**config.mk**
```make
export PLATFORM = ihp-sg13g2
export DESIGN_NAME = hazard_ctrl_unit
export DESIGN_NICKNAME = d
export VERILOG_FILES = /design/src/rtl/hazard_ctrl_unit.sv
export SDC_FILE = /design/constraint.sdc
export NUM_CORES = 1
export LEC_CHECK = 0
export ABC_AREA = 1
export BUFFER_PORTS_ARGS = -buffer_cell sg13g2_buf_2
export CAP_MARGIN = 40
export CORE_MARGIN = 18
export CORE_UTILIZATION = 31
export CTS_CLUSTER_DIAMETER = 30
export DETAILED_ROUTE_END_ITERATION = 6
export PLACE_DENSITY = 0.66
export SLEW_MARGIN = 20
export SYNTH_ARGS = -nofsm -noshare
export SYNTH_HDL_FRONTEND = slang
export SYNTH_SLANG_ARGS = --single-unit
export TNS_END_PERCENT = 5
```
**constraint.sdc**
```tcl
create_clock -name CLK -period 1.79 [get_ports CLK]
set_input_delay 0.358 -clock CLK [delete_from_list [all_inputs] [get_ports CLK]]
set_output_delay 0.358 -clock CLK [all_outputs]
set_load 0.1 [all_outputs]
```
**src/rtl/hazard_ctrl_unit.sv**
```systemverilog
// Pipeline control brain: opcode decode, forwarding selects,
// load/branch hazard stall FSM and saturating event counters.
module hazard_ctrl_unit #(
    parameter int RST_HOLD = 2,
    parameter int CNT_W    = 16
) (
    input  logic             CLK,
    input  logic             RST,
    input  logic [5:0]       OpCode,
    input  logic [4:0]       IfId_Rs,
    input  logic [4:0]       IfId_Rt,
    input  logic [4:0]       IdEx_Rs,
    input  logic [4:0]       IdEx_Rt,
    input  logic [4:0]       IdEx_WrReg,
    input  logic             IdEx_Reg_Wr_Control,
    input  logic             IdEx_MemRead,
    input  logic [4:0]       ExMem_Rd,
    input  logic             ExMem_Reg_Wr_Control,
    input  logic             ExMem_MemRead,
    input  logic [4:0]       MemWb_Rd,
    input  logic             MemWb_Reg_Wr_Control,
    input  logic             Ctrl_Branch,
    output logic             RegDst,
    output logic             Jump,
    output logic             Branch,
    output logic             MemRead,
    output logic             MemtoReg,
    output logic             MemWrite,
    output logic             ALU_Src,
    output logic             RegWrite,
    output logic [1:0]       Alu_Op,
    output logic [1:0]       FwdRs,
    output logic [1:0]       FwdRt,
    output logic [1:0]       Fwd_IfId_Rs,
    output logic [1:0]       Fwd_IfId_Rt,
    output logic             Stall,
    output logic             Flush,
    output logic             FwdPc,
    output logic [CNT_W-1:0] stall_cnt,
    output logic [CNT_W-1:0] flush_cnt
);

    typedef enum logic [1:0] {HOLD, RUN, BR2} state_t;

    localparam int HW = (RST_HOLD > 1) ? $clog2(RST_HOLD) : 1;
    localparam logic [HW-1:0] HOLD_INIT = HW'(RST_HOLD - 1);

    state_t        state, state_nx;
    logic [HW-1:0] hold_cnt, hold_nx;

    logic       d_regdst, d_jump, d_branch, d_memread;
    logic       d_memtoreg, d_memwrite, d_alusrc, d_regwrite;
    logic [1:0] d_aluop;
    logic       uses_rt;
    logic       lu, bex, bmem, redirect;

    always_comb begin
        d_regdst   = 1'b0;
        d_jump     = 1'b0;
        d_branch   = 1'b0;
        d_memread  = 1'b0;
        d_memtoreg = 1'b0;
        d_memwrite = 1'b0;
        d_alusrc   = 1'b0;
        d_regwrite = 1'b0;
        d_aluop    = 2'b00;
        uses_rt    = 1'b0;
        case (OpCode)
            6'b000000: begin
                d_regdst   = 1'b1;
                d_regwrite = 1'b1;
                d_aluop    = 2'b10;
                uses_rt    = 1'b1;
            end
            6'b100011: begin
                d_alusrc   = 1'b1;
                d_memread  = 1'b1;
                d_memtoreg = 1'b1;
                d_regwrite = 1'b1;
            end
            6'b101011: begin
                d_alusrc   = 1'b1;
                d_memwrite = 1'b1;
                uses_rt    = 1'b1;
            end
            6'b001000: begin
                d_alusrc   = 1'b1;
                d_regwrite = 1'b1;
            end
            6'b000100: begin
                d_branch = 1'b1;
                d_aluop  = 2'b01;
                uses_rt  = 1'b1;
            end
            6'b000010: d_jump = 1'b1;
            default: ;
        endcase
    end

    // A stalled instruction leaves as a bubble: every control dropped.
    assign RegDst   = d_regdst   & ~Stall;
    assign Jump     = d_jump     & ~Stall;
    assign Branch   = d_branch   & ~Stall;
    assign MemRead  = d_memread  & ~Stall;
    assign MemtoReg = d_memtoreg & ~Stall;
    assign MemWrite = d_memwrite & ~Stall;
    assign ALU_Src  = d_alusrc   & ~Stall;
    assign RegWrite = d_regwrite & ~Stall;
    assign Alu_Op   = Stall ? 2'b00 : d_aluop;

    function automatic logic [1:0] fwd_sel(
        input logic [4:0] src,
        input logic       em_wr,
        input logic [4:0] em_rd,
        input logic       mw_wr,
        input logic [4:0] mw_rd
    );
        if (em_wr && em_rd != 5'd0 && em_rd == src)
            return 2'b10;
        else if (mw_wr && mw_rd != 5'd0 && mw_rd == src)
            return 2'b01;
        else
            return 2'b00;
    endfunction

    assign FwdRs = fwd_sel(IdEx_Rs, ExMem_Reg_Wr_Control, ExMem_Rd,
                           MemWb_Reg_Wr_Control, MemWb_Rd);
    assign FwdRt = fwd_sel(IdEx_Rt, ExMem_Reg_Wr_Control, ExMem_Rd,
                           MemWb_Reg_Wr_Control, MemWb_Rd);
    assign Fwd_IfId_Rs = fwd_sel(IfId_Rs, ExMem_Reg_Wr_Control, ExMem_Rd,
                                 MemWb_Reg_Wr_Control, MemWb_Rd);
    assign Fwd_IfId_Rt = fwd_sel(IfId_Rt, ExMem_Reg_Wr_Control, ExMem_Rd,
                                 MemWb_Reg_Wr_Control, MemWb_Rd);

    assign lu = IdEx_MemRead && IdEx_WrReg != 5'd0 &&
                (IdEx_WrReg == IfId_Rs ||
                 (uses_rt && IdEx_WrReg == IfId_Rt));
    assign bex = d_branch && IdEx_Reg_Wr_Control && !IdEx_MemRead &&
                 IdEx_WrReg != 5'd0 &&
                 (IdEx_WrReg == IfId_Rs || IdEx_WrReg == IfId_Rt);
    assign bmem = d_branch && ExMem_MemRead && ExMem_Rd != 5'd0 &&
                  (ExMem_Rd == IfId_Rs || ExMem_Rd == IfId_Rt);
    assign redirect = d_jump | (d_branch & Ctrl_Branch);

    always_ff @(posedge CLK or posedge RST) begin
        if (RST) begin
            state    <= HOLD;
            hold_cnt <= HOLD_INIT;
        end else begin
            state    <= state_nx;
            hold_cnt <= hold_nx;
        end
    end

    always_comb begin
        state_nx = state;
        hold_nx  = hold_cnt;
        Stall    = 1'b0;
        Flush    = 1'b0;
        FwdPc    = 1'b0;
        case (state)
            HOLD: begin
                Stall = 1'b1;
                Flush = 1'b1;
                if (hold_cnt == '0)
                    state_nx = RUN;
                else
                    hold_nx = hold_cnt - 1'b1;
            end
            RUN: begin
                Stall = lu | bex | bmem;
                FwdPc = ~Stall & redirect;
                Flush = FwdPc;
                // Load feeding a beq needs a second bubble for the ID compare.
                if (lu && d_branch)
                    state_nx = BR2;
            end
            BR2: begin
                Stall    = 1'b1;
                state_nx = RUN;
            end
            default: state_nx = HOLD;
        endcase
    end

    always_ff @(posedge CLK or posedge RST) begin
        if (RST) begin
            stall_cnt <= '0;
            flush_cnt <= '0;
        end else begin
            if (Stall && state != HOLD && stall_cnt != '1)
                stall_cnt <= stall_cnt + 1'b1;
            if (FwdPc && flush_cnt != '1)
                flush_cnt <= flush_cnt + 1'b1;
        end
    end

endmodule

```
# Word level (Yosys, flattened, before mapping)
# Cells that the tools add are included.
# classes
n_addsub	3
eq_ne	21
n_mux	25
n_bitwise	14
n_reduce_logical	39
# op_table
cell	n
5-bit == test	10
16-bit by 1-bit adder with 16-bit output (second input constant)	2
16-bit != test (second input constant)	2
1-bit logical AND	24
5-bit nonzero test	3
1-bit two-way mux	14
2-bit two-way mux	7
6-bit == test (second input constant)	2
1-bit bitwise AND	9
3-bit OR reduction	3
6-bit by 2-bit == test with 1-bit output (second input constant)	1
6-bit by 3-bit == test with 1-bit output (second input constant)	1
6-bit by 4-bit == test with 1-bit output (second input constant)	1
6-bit logical NOT	1
2-bit one-hot mux with 3 select lines	1
2-bit != test (second input constant)	2
1-bit one-hot mux with 2 select lines	2
2-bit one-hot mux with 2 select lines	1
1-bit logical OR	3
1-bit bitwise OR	3
2-bit by 1-bit == test with 1-bit output (second input constant)	1
2-bit == test (second input constant)	1
2-bit logical NOT	1
1-bit inverter	2
5 further kinds	5
# word_totals
reg_bits	35
out_inout_bits	53
elab_cells	106

# Longest topological paths before layout
# Gate-level depths: netlist of run 1.
# logic_depth
ltp_word	12
depth_mapped	17

# Least setup slack after synthesis of run 1
# No wires, ideal clock.
# synth_timing
kind	input-to-output
start	in ExMem_Rd[4]
end	out RegWrite
arrival_ns	2.827
t_required_ns	1.432
slack_ns	-1.395
path_stages	12
path_buffers	0
path_cell_list	inv_1 -> nand2b_1 -> nor4_1 -> nor2b_1 -> nand2_1 -> nand2_1 -> nand2_1 -> nand2_1 -> nand2_1 -> nand2_2 -> nor3_1 -> nand2b_1
# synth_between
elab_chain_cells	7
elab_cells_between_ends	10
# synth_lines
element	line_no	source
from (decl)	17	input logic [4:0] ExMem_Rd,
5-bit == test or 5-bit nonzero test (tied branches)	142, 141	
1-bit logical OR or 1-bit logical AND (tied branches)	142, 141	
1-bit logical AND (*)	141	assign bmem = d_branch && ExMem_MemRead && ExMem_Rd != 5'd0 &&
1-bit bitwise OR (*)	171	Stall = lu | bex | bmem;
1-bit one-hot mux with 2 select lines (*)	161	case (state)
net Stall	36	output logic Stall,
1-bit inverter (*)	108	assign RegWrite = d_regwrite & ~Stall;
1-bit bitwise AND (*)	108	
to (decl)	30	output logic RegWrite,
# Mark *: on every way through the listed nets, which the timed path passes. The rest lies on a longest branch.

# Final worst setup path of run 1
# layout_timing
start	in IdEx_WrReg[0]
end	out ALU_Src
# layout_between
elab_chain_cells	9
elab_cells_between_ends	15
# layout_lines
element	line_no	source
from (decl)	14	input logic [4:0] IdEx_WrReg,
5-bit == test	137, 140	
1-bit logical AND	137	(uses_rt && IdEx_WrReg == IfId_Rt));
1-bit logical OR	136	(IdEx_WrReg == IfId_Rs ||
1-bit logical AND	135	assign lu = IdEx_MemRead && IdEx_WrReg != 5'd0 &&
1-bit bitwise OR (*) (2 in a row)	171	
1-bit one-hot mux with 2 select lines (*)	161	
1-bit inverter (*)	107	assign ALU_Src = d_alusrc & ~Stall;
1-bit bitwise AND (*)	107	
to (decl)	29	output logic ALU_Src,
# Mark *: on every way between the ends. The rest lies on a longest branch, timed or not.

==> results of run 1 <==
## where the power goes
group	switching [W]	internal [W]
sequential	0.0000224	0.00110
combinational	0.000281	0.000180
clock	0.000194	0.000192
## sequential cells by signal, summed over array words and instances (netlist names)
signal / count
flush_cnt: 16
stall_cnt: 16
state: 2
hold_cnt: 1
## layer usage
metal   up-vias  wire [microns]  GRT usage
Metal1     1628               -          -
Metal5        -               0          0
Metal2     1315            7100      0.173
Metal3       73            5550     0.0982
Metal4        0             317    0.00102
## cells in the final DEF, fill, tap and decap left out, types with 2 or more instances in the layout
master / instances
buf_2: 85
nand2_1: 69
buf_1: 68
nand3_1: 47
xnor2_1: 34
dfrbpq_1: 34
inv_1: 32
xor2_1: 31
nor2_1: 28
nand2_2: 23
buf_8: 20
buf_4: 14
buf_16: 14
nor3_2: 10
nand4_1: 9
nand2b_1: 8
inv_2: 7
nor2_2: 7
nor3_1: 7
o21ai_1: 6
nor2b_1: 5
a21oi_1: 5
nor2b_2: 4
nor4_2: 3
and2_1: 2
## worst paths after layout
path	startpoint	slack, ns	end	cells after the start
worst min-delay path	hold_cnt	0.29	hold_cnt	1
worst max-delay path	IdEx_WrReg[0]	-0.16	ALU_Src	17
max in group asynchronous	RST	1.02	stall_cnt[10]	3
worst min register to register	hold_cnt	0.29	hold_cnt	1
min in group asynchronous	RST	0.45	stall_cnt[15]	2
worst max register to register	stall_cnt[0]	0.12	stall_cnt[7]	11
## timing repair
item / 4_1_cts / 5_1_grt
resized for setup: 28 / 31
setup endpoints to repair: 13 / 48
pin swaps: 21 / 19
setup buffers: 32 / 1
## final cells by class
| class | instances | area [sq um] |
|---|---|---|
| clock buffers | 9 | 131 |
| clock inverters | 5 | 27.2 |
| fillers | 967 | 8190 |
| inverters | 35 | 209 |
| multi-input cells | 299 | 3090 |
| flip-flops and latches | 35 | 1720 |
| repair buffers | 192 | 2440 |
## per-stage QoR
step / instance area, sq um / setup slack [ns] / std cells
after floorplan: 5090 / -0.833 / 381
final: 7620 / -0.161 / 575
after detailed placement: 6880 / -0.180 / 535
after global placement: 6880 / -0.139 / 535
after global routing: 7620 / -0.271 / 575
after CTS: 7480 / -0.126 / 581
## worst register-to-register path, stage delays in order, from the launching register on
cell	delay, ns
dfrbpq_1	0.25
nand2_2	0.09
nor3_2	0.14
nand4_1	0.17
nor3_2	0.17
nand3_1	0.15
nor3_2	0.11
nand3_1	0.14
nand3_1	0.11
buf_4	0.15
nand2_2	0.05
nand2_1	0.04
## cells by family after synthesis
logic type,Yosys count
flip-flops,35
XOR/XNOR,65
buffers and inverters,47
AO/OA/AOI/OAI,12
AND/OR/NAND/NOR,222
==> results by group, run 1 <==
Logic synthesis
  • Post-synthesis simple-gate area fraction: 0.378
  • Mapped Avg Cell Area: 13.2 sq um
  • Post-synthesis cell count: 381
  • Synth cell types: 23
  • Register bit total from synthesis: 35
  • Synthesis Warnings: 1
  • Post-synth net total: 430
  • Top post-synthesis cells by count: 79 x nand2_1, 47 x nand3_1, 35 x dfrbpq_1, 35 x inv_1, 35 x nor2_1
  • Yosys top cell area share: 0.341
  • Cell taking the most area after synthesis: dfrbpq_1
  • Largest family of logic cells by synthesized area: simple AND/OR/NAND/NOR gates
  • Seq/Total Area, Yosys: 0.341
  • Mux contribution to synthesized area: 0
  • Main flop type after synthesis: dfrbpq_1
  • Most numerous cell in the Yosys netlist: nand2_1
  • Xor/xnor share of the synthesized area: 0.188
  • Compound-Gate Fraction of Synth Area: 0.0217
  • Top cells by area, synth: dfrbpq_1 34%, nand2_1 11%, xnor2_1 9.8%
  • Cell Area, Synth: 5030 sq um

Clock tree
  • Later-pin clock latency in the skew report: 0.23 ns
  • Clock Path Buffers: 2
  • Clk root buf: buf_4
  • H-Tree Depth: 3
  • Clock slew seen by the registers of the worst setup and hold paths: 0.04 ns
  • CTS Buf Count: 9
  • CTS Hold Bufs: 0
  • Sink Count: 35
  • CTS tree: built

Layout
  • Area growth syn-to-layout: 51.5%
  • N_diodes: 0
  • Share of layout cells above drive strength 1: 0.330
  • Final cell utilization of the core: 0.482
  • Final nets: 621

Timing
  • Tmin final: 1.95 ns
  • PnR worst setup slack: -0.161 ns
  • Worst Tran Pin Value: 0.242 ns
  • Slew Viols, Final: 0
  • Fmax: 0.513 GHz
  • Hold slack: 0.288 ns
  • Final Hold Vio Count: 0
  • Final period utilization: 1.09
  • RSZ-0062 raised after global routing: true
  • Max-fanout violation count: 0
  • Final setup vio count: 29
  • Layout Skew: 0.00495 ns
  • Slew HR: 0.904
  • Setup TNS: -2.75 ns

Critical path
  • Critical path buffers and inverters: 4
  • Slowest stage delay, CP: 0.16 ns
  • Slowest-stage cell, CP: nand2b_1
  • CP cell instances: buf_2, inv_2, nand2_1, nand3_1, nor2_2, nand2_2, nand2_2, nand3_1, nand2_2, nand2_2, nand2_2, nand2_2, nand2_2, inv_2, o21ai_1, nand2b_1, buf_16
  • Critical path data required time: 1.43 ns
  • Crit-path max FO: 5
  • CP Launch Type: input port
  • CP Capture Type: output pin
  • CP delay by family, top: simple AND/OR/NAND/NOR gates
  • Most common cell on crit path: nand2_2
  • Crit Path Category: input port to output pin
  • WP data arrival: 1.59 ns

Floorplanning
  • Chip Width: 163 microns
  • Core ar.: 15800 sq um
  • Initial Utilization: 0.318
  • Die ar.: 26700 sq um
  • # Taps: 0
  • Ports: 102
  • Rows: 33
  • Die Height: 163 microns

Route
  • Pre-antenna DRT Iters: 4
  • Residual DRC: 0
  • DR vias: 3016
  • Iteration-0 DRC Markers: 153
  • Drt wl/cell: 22.6 microns
  • Post-route ant nets: 0
  • DR vias/cell: 5.25
  • DRT Wirelength: 13000 microns

Power and ir drop
  • Power per cell area: 259 nW/um^2
  • VDD IR max: 5.98 mV
  • Leak: 568 nW
  • Total power: 0.00197 W

Global route
  • GR Overflow Total: 0
  • First-pass GRT wire length: 20100 microns
  • Gr usage total: 0.0659
  • Largest net degree at the start of global routing: 9
  • Vias in the first global route: 3107
  • Initial antenna violation count: 0

Min path
  • Class of the worst hold path: flop to flop

Outcome
  • Violated checks: setup timing
  • Outcome: complete, but fails checks

Placement
  • Global placement routability congestion: 0.585
  • IO Port Bufs: 101
  • Detailed placement HPWL: 10200 microns

Run
  • Max-cap violations: 0
Note: power is estimated with default switching activity, not from simulation.
==> inputs of run 2 (changes only) <==
--- a/config.mk
+++ b/config.mk
@@ -12,7 +12,7 @@
 export CORE_UTILIZATION = 31
 export CTS_CLUSTER_DIAMETER = 30
 export DETAILED_ROUTE_END_ITERATION = 6
-export PLACE_DENSITY = 0.66
+export PLACE_DENSITY = 0.64
 export SLEW_MARGIN = 20
 export SYNTH_ARGS = -nofsm -noshare
 export SYNTH_HDL_FRONTEND = slang
==> constraint.sdc (replaced) <==
create_clock -name CLK -period 2.1 [get_ports CLK]
set_input_delay 0.42 -clock CLK [delete_from_list [all_inputs] [get_ports CLK]]
set_output_delay 0.42 -clock CLK [all_outputs]
set_load 0.1 [all_outputs]
==> results by group, run 2 (synthesized netlist as in run 1, its figures left out) <==
Clock tree
  • Later-pin clock latency in the skew report: 0.22 ns
  • CTS tree: built
  • Sink Count: 35
  • Clock Path Buffers: 2
  • CTS Hold Bufs: 0
  • CTS Buf Count: 9
  • Clk root buf: buf_4
  • H-Tree Depth: 3
  • Clock slew seen by the registers of the worst setup and hold paths: 0.04 ns

Timing
  • Fmax: 0.487 GHz
  • Layout Skew: 0.00402 ns
  • Setup TNS: 0 ns
  • Tmin final: 2.05 ns
  • Slew HR: 0.863
  • RSZ-0062 raised after global routing: true
  • Slew Viols, Final: 0
  • Final setup vio count: 0
  • Worst Tran Pin Value: 0.343 ns
  • Final Hold Vio Count: 0
  • Max-fanout violation count: 0
  • PnR worst setup slack: 0.0461 ns
  • Final period utilization: 0.978

Placement
  • Detailed placement HPWL: 9840 microns
  • IO Port Bufs: 101
  • Global placement routability congestion: 0.606
  • Post-Place Cells: 497
  • Placed Area: 6350 sq um
  • Setup Slack @ Placement: 0.0395 ns

Critical path
  • Slowest stage delay, CP: 0.15 ns
  • Worst r2r path cells: 12
  • CP Launch Type: input port
  • End of the worst register-to-register path: flush_cnt[0]
  • CP Capture Type: output pin
  • CP cell instances: buf_8, inv_2, nand4_1, nor3_2, nor2_2, nand2_2, nand4_1, nand2_2, nand2_2, nand2_2, inv_2, o21ai_1, nand2b_1, buf_16
  • Most common cell on crit path: nand2_2
  • CP startpoint: OpCode[4]
  • Critical path buffers and inverters: 4
  • R2R Setup Slk: 0.22 ns
  • Critical path data required time: 1.68 ns
  • CP delay by family, top: simple AND/OR/NAND/NOR gates
  • Crit Path Category: input port to output pin
  • Worst r2r src: flush_cnt[0]
  • WP data arrival: 1.63 ns
  • Slowest-stage cell, CP: nand4_1
  • Crit-path max FO: 6

Layout
  • Most frequent cells in the layout: 81 x buf_2, 70 x nand2_1, 47 x nand3_1
  • Share of layout cells above drive strength 1: 0.324
  • Largest registers: flush_cnt x16, stall_cnt x16, state x2
  • Final nets: 564
  • Post-Layout Cell Count: 518
  • Commonest non-fill, non-tap cell in the layout: buf_2
  • Area growth syn-to-layout: 35.0%
  • Post-route cell area: 6790 sq um
  • N_diodes: 0

Floorplanning
  • # Taps: 0
  • Core ar.: 15800 sq um
  • Die ar.: 26700 sq um
  • Ports: 102
  • Rows: 33
  • Initial Utilization: 0.318
  • Die Height: 163 microns
  • Chip Width: 163 microns

Outcome
  • Outcome: finished, final reports clean

Min path
  • WHS Path Cells: 1
  • Class of the worst hold path: flop to flop
  • WHS Endpoint: hold_cnt
  • HP Start: hold_cnt

Power and ir drop
  • Clk pwr share: 0.197
  • VDD IR max: 7.69 mV
  • Seq pwr share: 0.587
  • Total power: 0.00165 W
  • Switching Share: 0.252
  • Leak: 609 nW
  • Sw Pwr: 0.000416 W
  • Internal power: 0.00123 W
  • Power per cell area: 243 nW/um^2
  • Comb power frac: 0.216

Route
  • DR vias: 2820
  • Routed Metal2 length: 6470 microns
  • Metal3 wire len: 5580 microns
  • Drt wl/cell: 23.5 microns
  • Metal4 WL: 105 microns
  • Iteration-0 DRC Markers: 96
  • DRT Wirelength: 12200 microns
  • Residual DRC: 0
  • DR vias/cell: 5.44
  • Pre-antenna DRT Iters: 4
  • Post-route ant nets: 0

Global route
  • GR Overflow Total: 0
  • Vias in the first global route: 2970
  • Largest net degree at the start of global routing: 9
  • Gr usage total: 0.0621
  • First-pass GRT wire length: 19000 microns
  • Initial antenna violation count: 0

Run
  • Max-cap violations: 0
## run 2: cell count changes in the layout (fill, tap and decap cells not counted), sizes merged
cell	change
buf	-57
## run 2: cell type report
type                    instances  area (sq um)
flip-flops and latches         35          1710
multi-input cells             299          3080
clock buffers                   9           131
fillers                       982          9020
repair buffers                135          1630
clock inverters                 5          27.2
inverters                      35           210
## run 2: worst max-delay path by stage
stage | endpoint | slack, ns | cells past startpoint
floorplan | RegWrite | -0.65 | 12
global placement | stall_cnt[1] | 0.06 | 15
finish | ALU_Src | 0.05 | 14
CTS | ALU_Src | 0.03 | 14
detailed placement | ALU_Src | 0.04 | 14
global route | ALU_Src | -0.09 | 14
## run 2: repair_timing
action / CTS / global route
gates resized for setup: 0 / 36
setup endpoints to repair: 0 / 21
setup buffers: 0 / 8
## run 2: power groups by stage
stage	Sequential (W)	Combinational (W)	Clock [W]
after floorplan	0.00106	0.000135	0
final	0.000967	0.000356	0.000326
after CTS	0.000966	0.000337	0.000342
after detailed placement	0.000977	0.000337	0
after global routing	0.000970	0.000378	0.000369
after global placement	0.000976	0.000329	0
## run 2: per-stage QoR
| step | hold slack, ns | utilization |
|---|---|---|
| after floorplan | 0.264 | - |
| after global placement | 0.276 | 0.402 |
| after detailed placement | 0.284 | 0.402 |
| after CTS | 0.291 | 0.412 |
| after global routing | 0.308 | 0.429 |
| final | 0.294 | 0.429 |
## run 2: worst reg2reg max path: cells and delay by family, from the launching register on
family | cells | stage delay [ns]
DFF | 1 | 0.24
buffers and inverters | 3 | 0.38
and+or+nand+nor | 9 | 1.15
## run 2: metal layers
metal / global-route usage / share of wire
Metal5: 0 / 0
Metal4: 0 / 0.0086
Metal3: 0.101 / 0.46
Metal2: 0.153 / 0.53
==> inputs of run 3 (changes only) <==
--- a/config.mk
+++ b/config.mk
@@ -8,11 +8,12 @@
 export ABC_AREA = 1
 export BUFFER_PORTS_ARGS = -buffer_cell sg13g2_buf_2
 export CAP_MARGIN = 40
+export CORE_ASPECT_RATIO = 1.75
 export CORE_MARGIN = 18
 export CORE_UTILIZATION = 31
 export CTS_CLUSTER_DIAMETER = 30
 export DETAILED_ROUTE_END_ITERATION = 6
-export PLACE_DENSITY = 0.64
+export PLACE_DENSITY_LB_ADDON = 0.3
 export SLEW_MARGIN = 20
 export SYNTH_ARGS = -nofsm -noshare
 export SYNTH_HDL_FRONTEND = slang
==> results by group, run 3 (synthesized netlist as in run 1, its figures left out) <==
Outcome
  • Outcome: finished, final reports clean

Route
  • DRT Wirelength: 12500 microns
  • DR vias: 2809
  • Iteration-0 DRC Markers: 133
  • Post-route ant nets: 0
  • Drt wl/cell: 23.8 microns
  • DR vias/cell: 5.35
  • Residual DRC: 0
  • Pre-antenna DRT Iters: 4

Timing
  • Tmin final: 2.05 ns
  • Final setup vio count: 0
  • Slew HR: 0.901
  • Slew Viols, Final: 0
  • Worst Tran Pin Value: 0.249 ns
  • RSZ-0062 raised after global routing: true
  • Layout Skew: 0.00524 ns
  • Fmax: 0.488 GHz
  • Final Hold Vio Count: 0
  • Final period utilization: 0.975
  • Max-fanout violation count: 0

Layout
  • Commonest non-fill, non-tap cell in the layout: buf_2
  • Largest registers: flush_cnt x16, stall_cnt x16, state x2
  • Area growth syn-to-layout: 39.7%
  • N_diodes: 0
  • Share of layout cells above drive strength 1: 0.303
  • Most frequent cells in the layout: 86 x buf_2, 74 x nand2_1, 47 x nand3_1
  • Post-route cell area: 7020 sq um
  • Final nets: 571
  • Final cell utilization of the core: 0.440

Critical path
  • Crit Path Category: input port to output pin
  • Crit-path max FO: 5
  • CP Launch Type: input port
  • Critical path data required time: 1.68 ns
  • Crit path to: Alu_Op[0]
  • WP data arrival: 1.63 ns
  • CP Capture Type: output pin
  • CP startpoint: IfId_Rs[2]
  • Worst r2r src: stall_cnt[0]
  • R2R Setup Slk: 0.30 ns
  • End of the worst register-to-register path: stall_cnt[0]
  • Worst r2r path cells: 11

Run
  • Max-cap violations: 0

Floorplanning
  • Rows: 44
  • Initial Utilization: 0.315
  • Die Height: 204 microns
  • Core ar.: 16000 sq um
  • Die ar.: 27000 sq um
  • # Taps: 0
  • Chip Width: 132 microns
  • Ports: 102

Placement
  • Detailed placement HPWL: 10500 microns
  • Placed Area: 6620 sq um
  • IO Port Bufs: 101
  • Global placement routability congestion: 0.577

Global route
  • First-pass GRT wire length: 19300 microns
  • Metal4 usage: 0.00260
  • Vias in the first global route: 2870
  • Metal3 usage: 0.0877
  • GR Overflow Total: 0
  • Busiest grt layer: Metal2
  • Global-route Metal2 utilization: 0.181
  • Largest net degree at the start of global routing: 9
  • Gr usage total: 0.0648
  • Initial antenna violation count: 0

Clock tree
  • CTS tree: built
  • Clock slew seen by the registers of the worst setup and hold paths: 0.03 ns
  • Clk root buf: buf_8
  • H-Tree Depth: 3
  • Clock Path Buffers: 2
  • Later-pin clock latency in the skew report: 0.17 ns
  • CTS Buf Count: 9
  • Sink Count: 35
  • CTS Hold Bufs: 0

Min path
  • Class of the worst hold path: flop to flop
  • HP Start: hold_cnt

Power and ir drop
  • VDD IR max: 3.97 mV
  • Power per cell area: 261 nW/um^2
  • Leak: 609 nW
[run 3: cell types whose count changed in the layout (fill, tap and decap cells not counted)]
cell / delta
inv_2: -2
nand2_1: +4
inv_1: +3
buf_1: +6
buf_4: -16
nor2b_1: +1
nor2_1: +2
inv_4: -1
buf_8: +6
nor2b_2: -1
buf_2: +5
buf_16: +6
nand2_2: -4
nor2_2: -2
[run 3: worst min-delay path by stage]
stage	to	slack (ns)	cells after the start
after global routing	hold_cnt	0.30	1
after global placement	hold_cnt	0.28	1
final	hold_cnt	0.28	1
after floorplan	hold_cnt	0.26	1
after detailed placement	hold_cnt	0.28	1
after CTS	hold_cnt	0.28	1
[run 3: critical path, stage by stage]
cell and delay (ns):
buf_2 0.07, xnor2_1 0.09, nand2_1 0.08, nor2_2 0.06, nand2_2 0.07, buf_1 0.08, nand2_1 0.04, nand4_1 0.13
nand2_2 0.06, nand2_2 0.06, nand2_2 0.06, buf_1 0.15, nor2_2 0.07, buf_8 0.09, buf_16 0.09
[run 3: power breakdown]
part           total (W)  switching (W)  internal (W)
clock           0.000510       0.000189      0.000321
sequential      0.000968      0.0000263      0.000942
combinational   0.000353       0.000226      0.000127
[run 3: per-layer routing]
metal   up-vias  share of wire  wire (microns)
Metal1     1530              -               -
Metal2     1224           0.58            7210
Metal3       53           0.40            4950
Metal4        2          0.027             339
Metal5        -         0.0010              13
[run 3: area by class of cell]
cell class                      instances  area (sq um)
Fill cell                             998          8940
Multi-Input combinational cell        299          3050
Timing Repair Buffer                  142          1820
Sequential cell                        35          1710
Clock buffer                            9           212
Inverter                               35           201
Clock inverter                          5          27.2
[run 3: repair_timing]
action / 4_1_cts / 5_1_grt
endpoints found under the hold margin: 0 / 0
setup buffers: 0 / 4
resized for setup: 0 / 19
setup endpoints to repair: 0 / 18
[run 3: per-stage QoR]
stage | worst slack [ns] | hold WS, ns | cells | TNS (ns) | total power (W)
finish | 0.0519 | 0.283 | 525 | 0 | 0.00183
detailed placement | -0.0130 | 0.282 | 507 | -0.0462 | 0.00132
CTS | 0.0106 | 0.284 | 521 | 0 | 0.00183
floorplan | -0.647 | 0.264 | 381 | -4.42 | 0.00120
global route | -0.0761 | 0.305 | 525 | -0.414 | 0.00190
global placement | 0.0363 | 0.277 | 507 | 0 | 0.00131
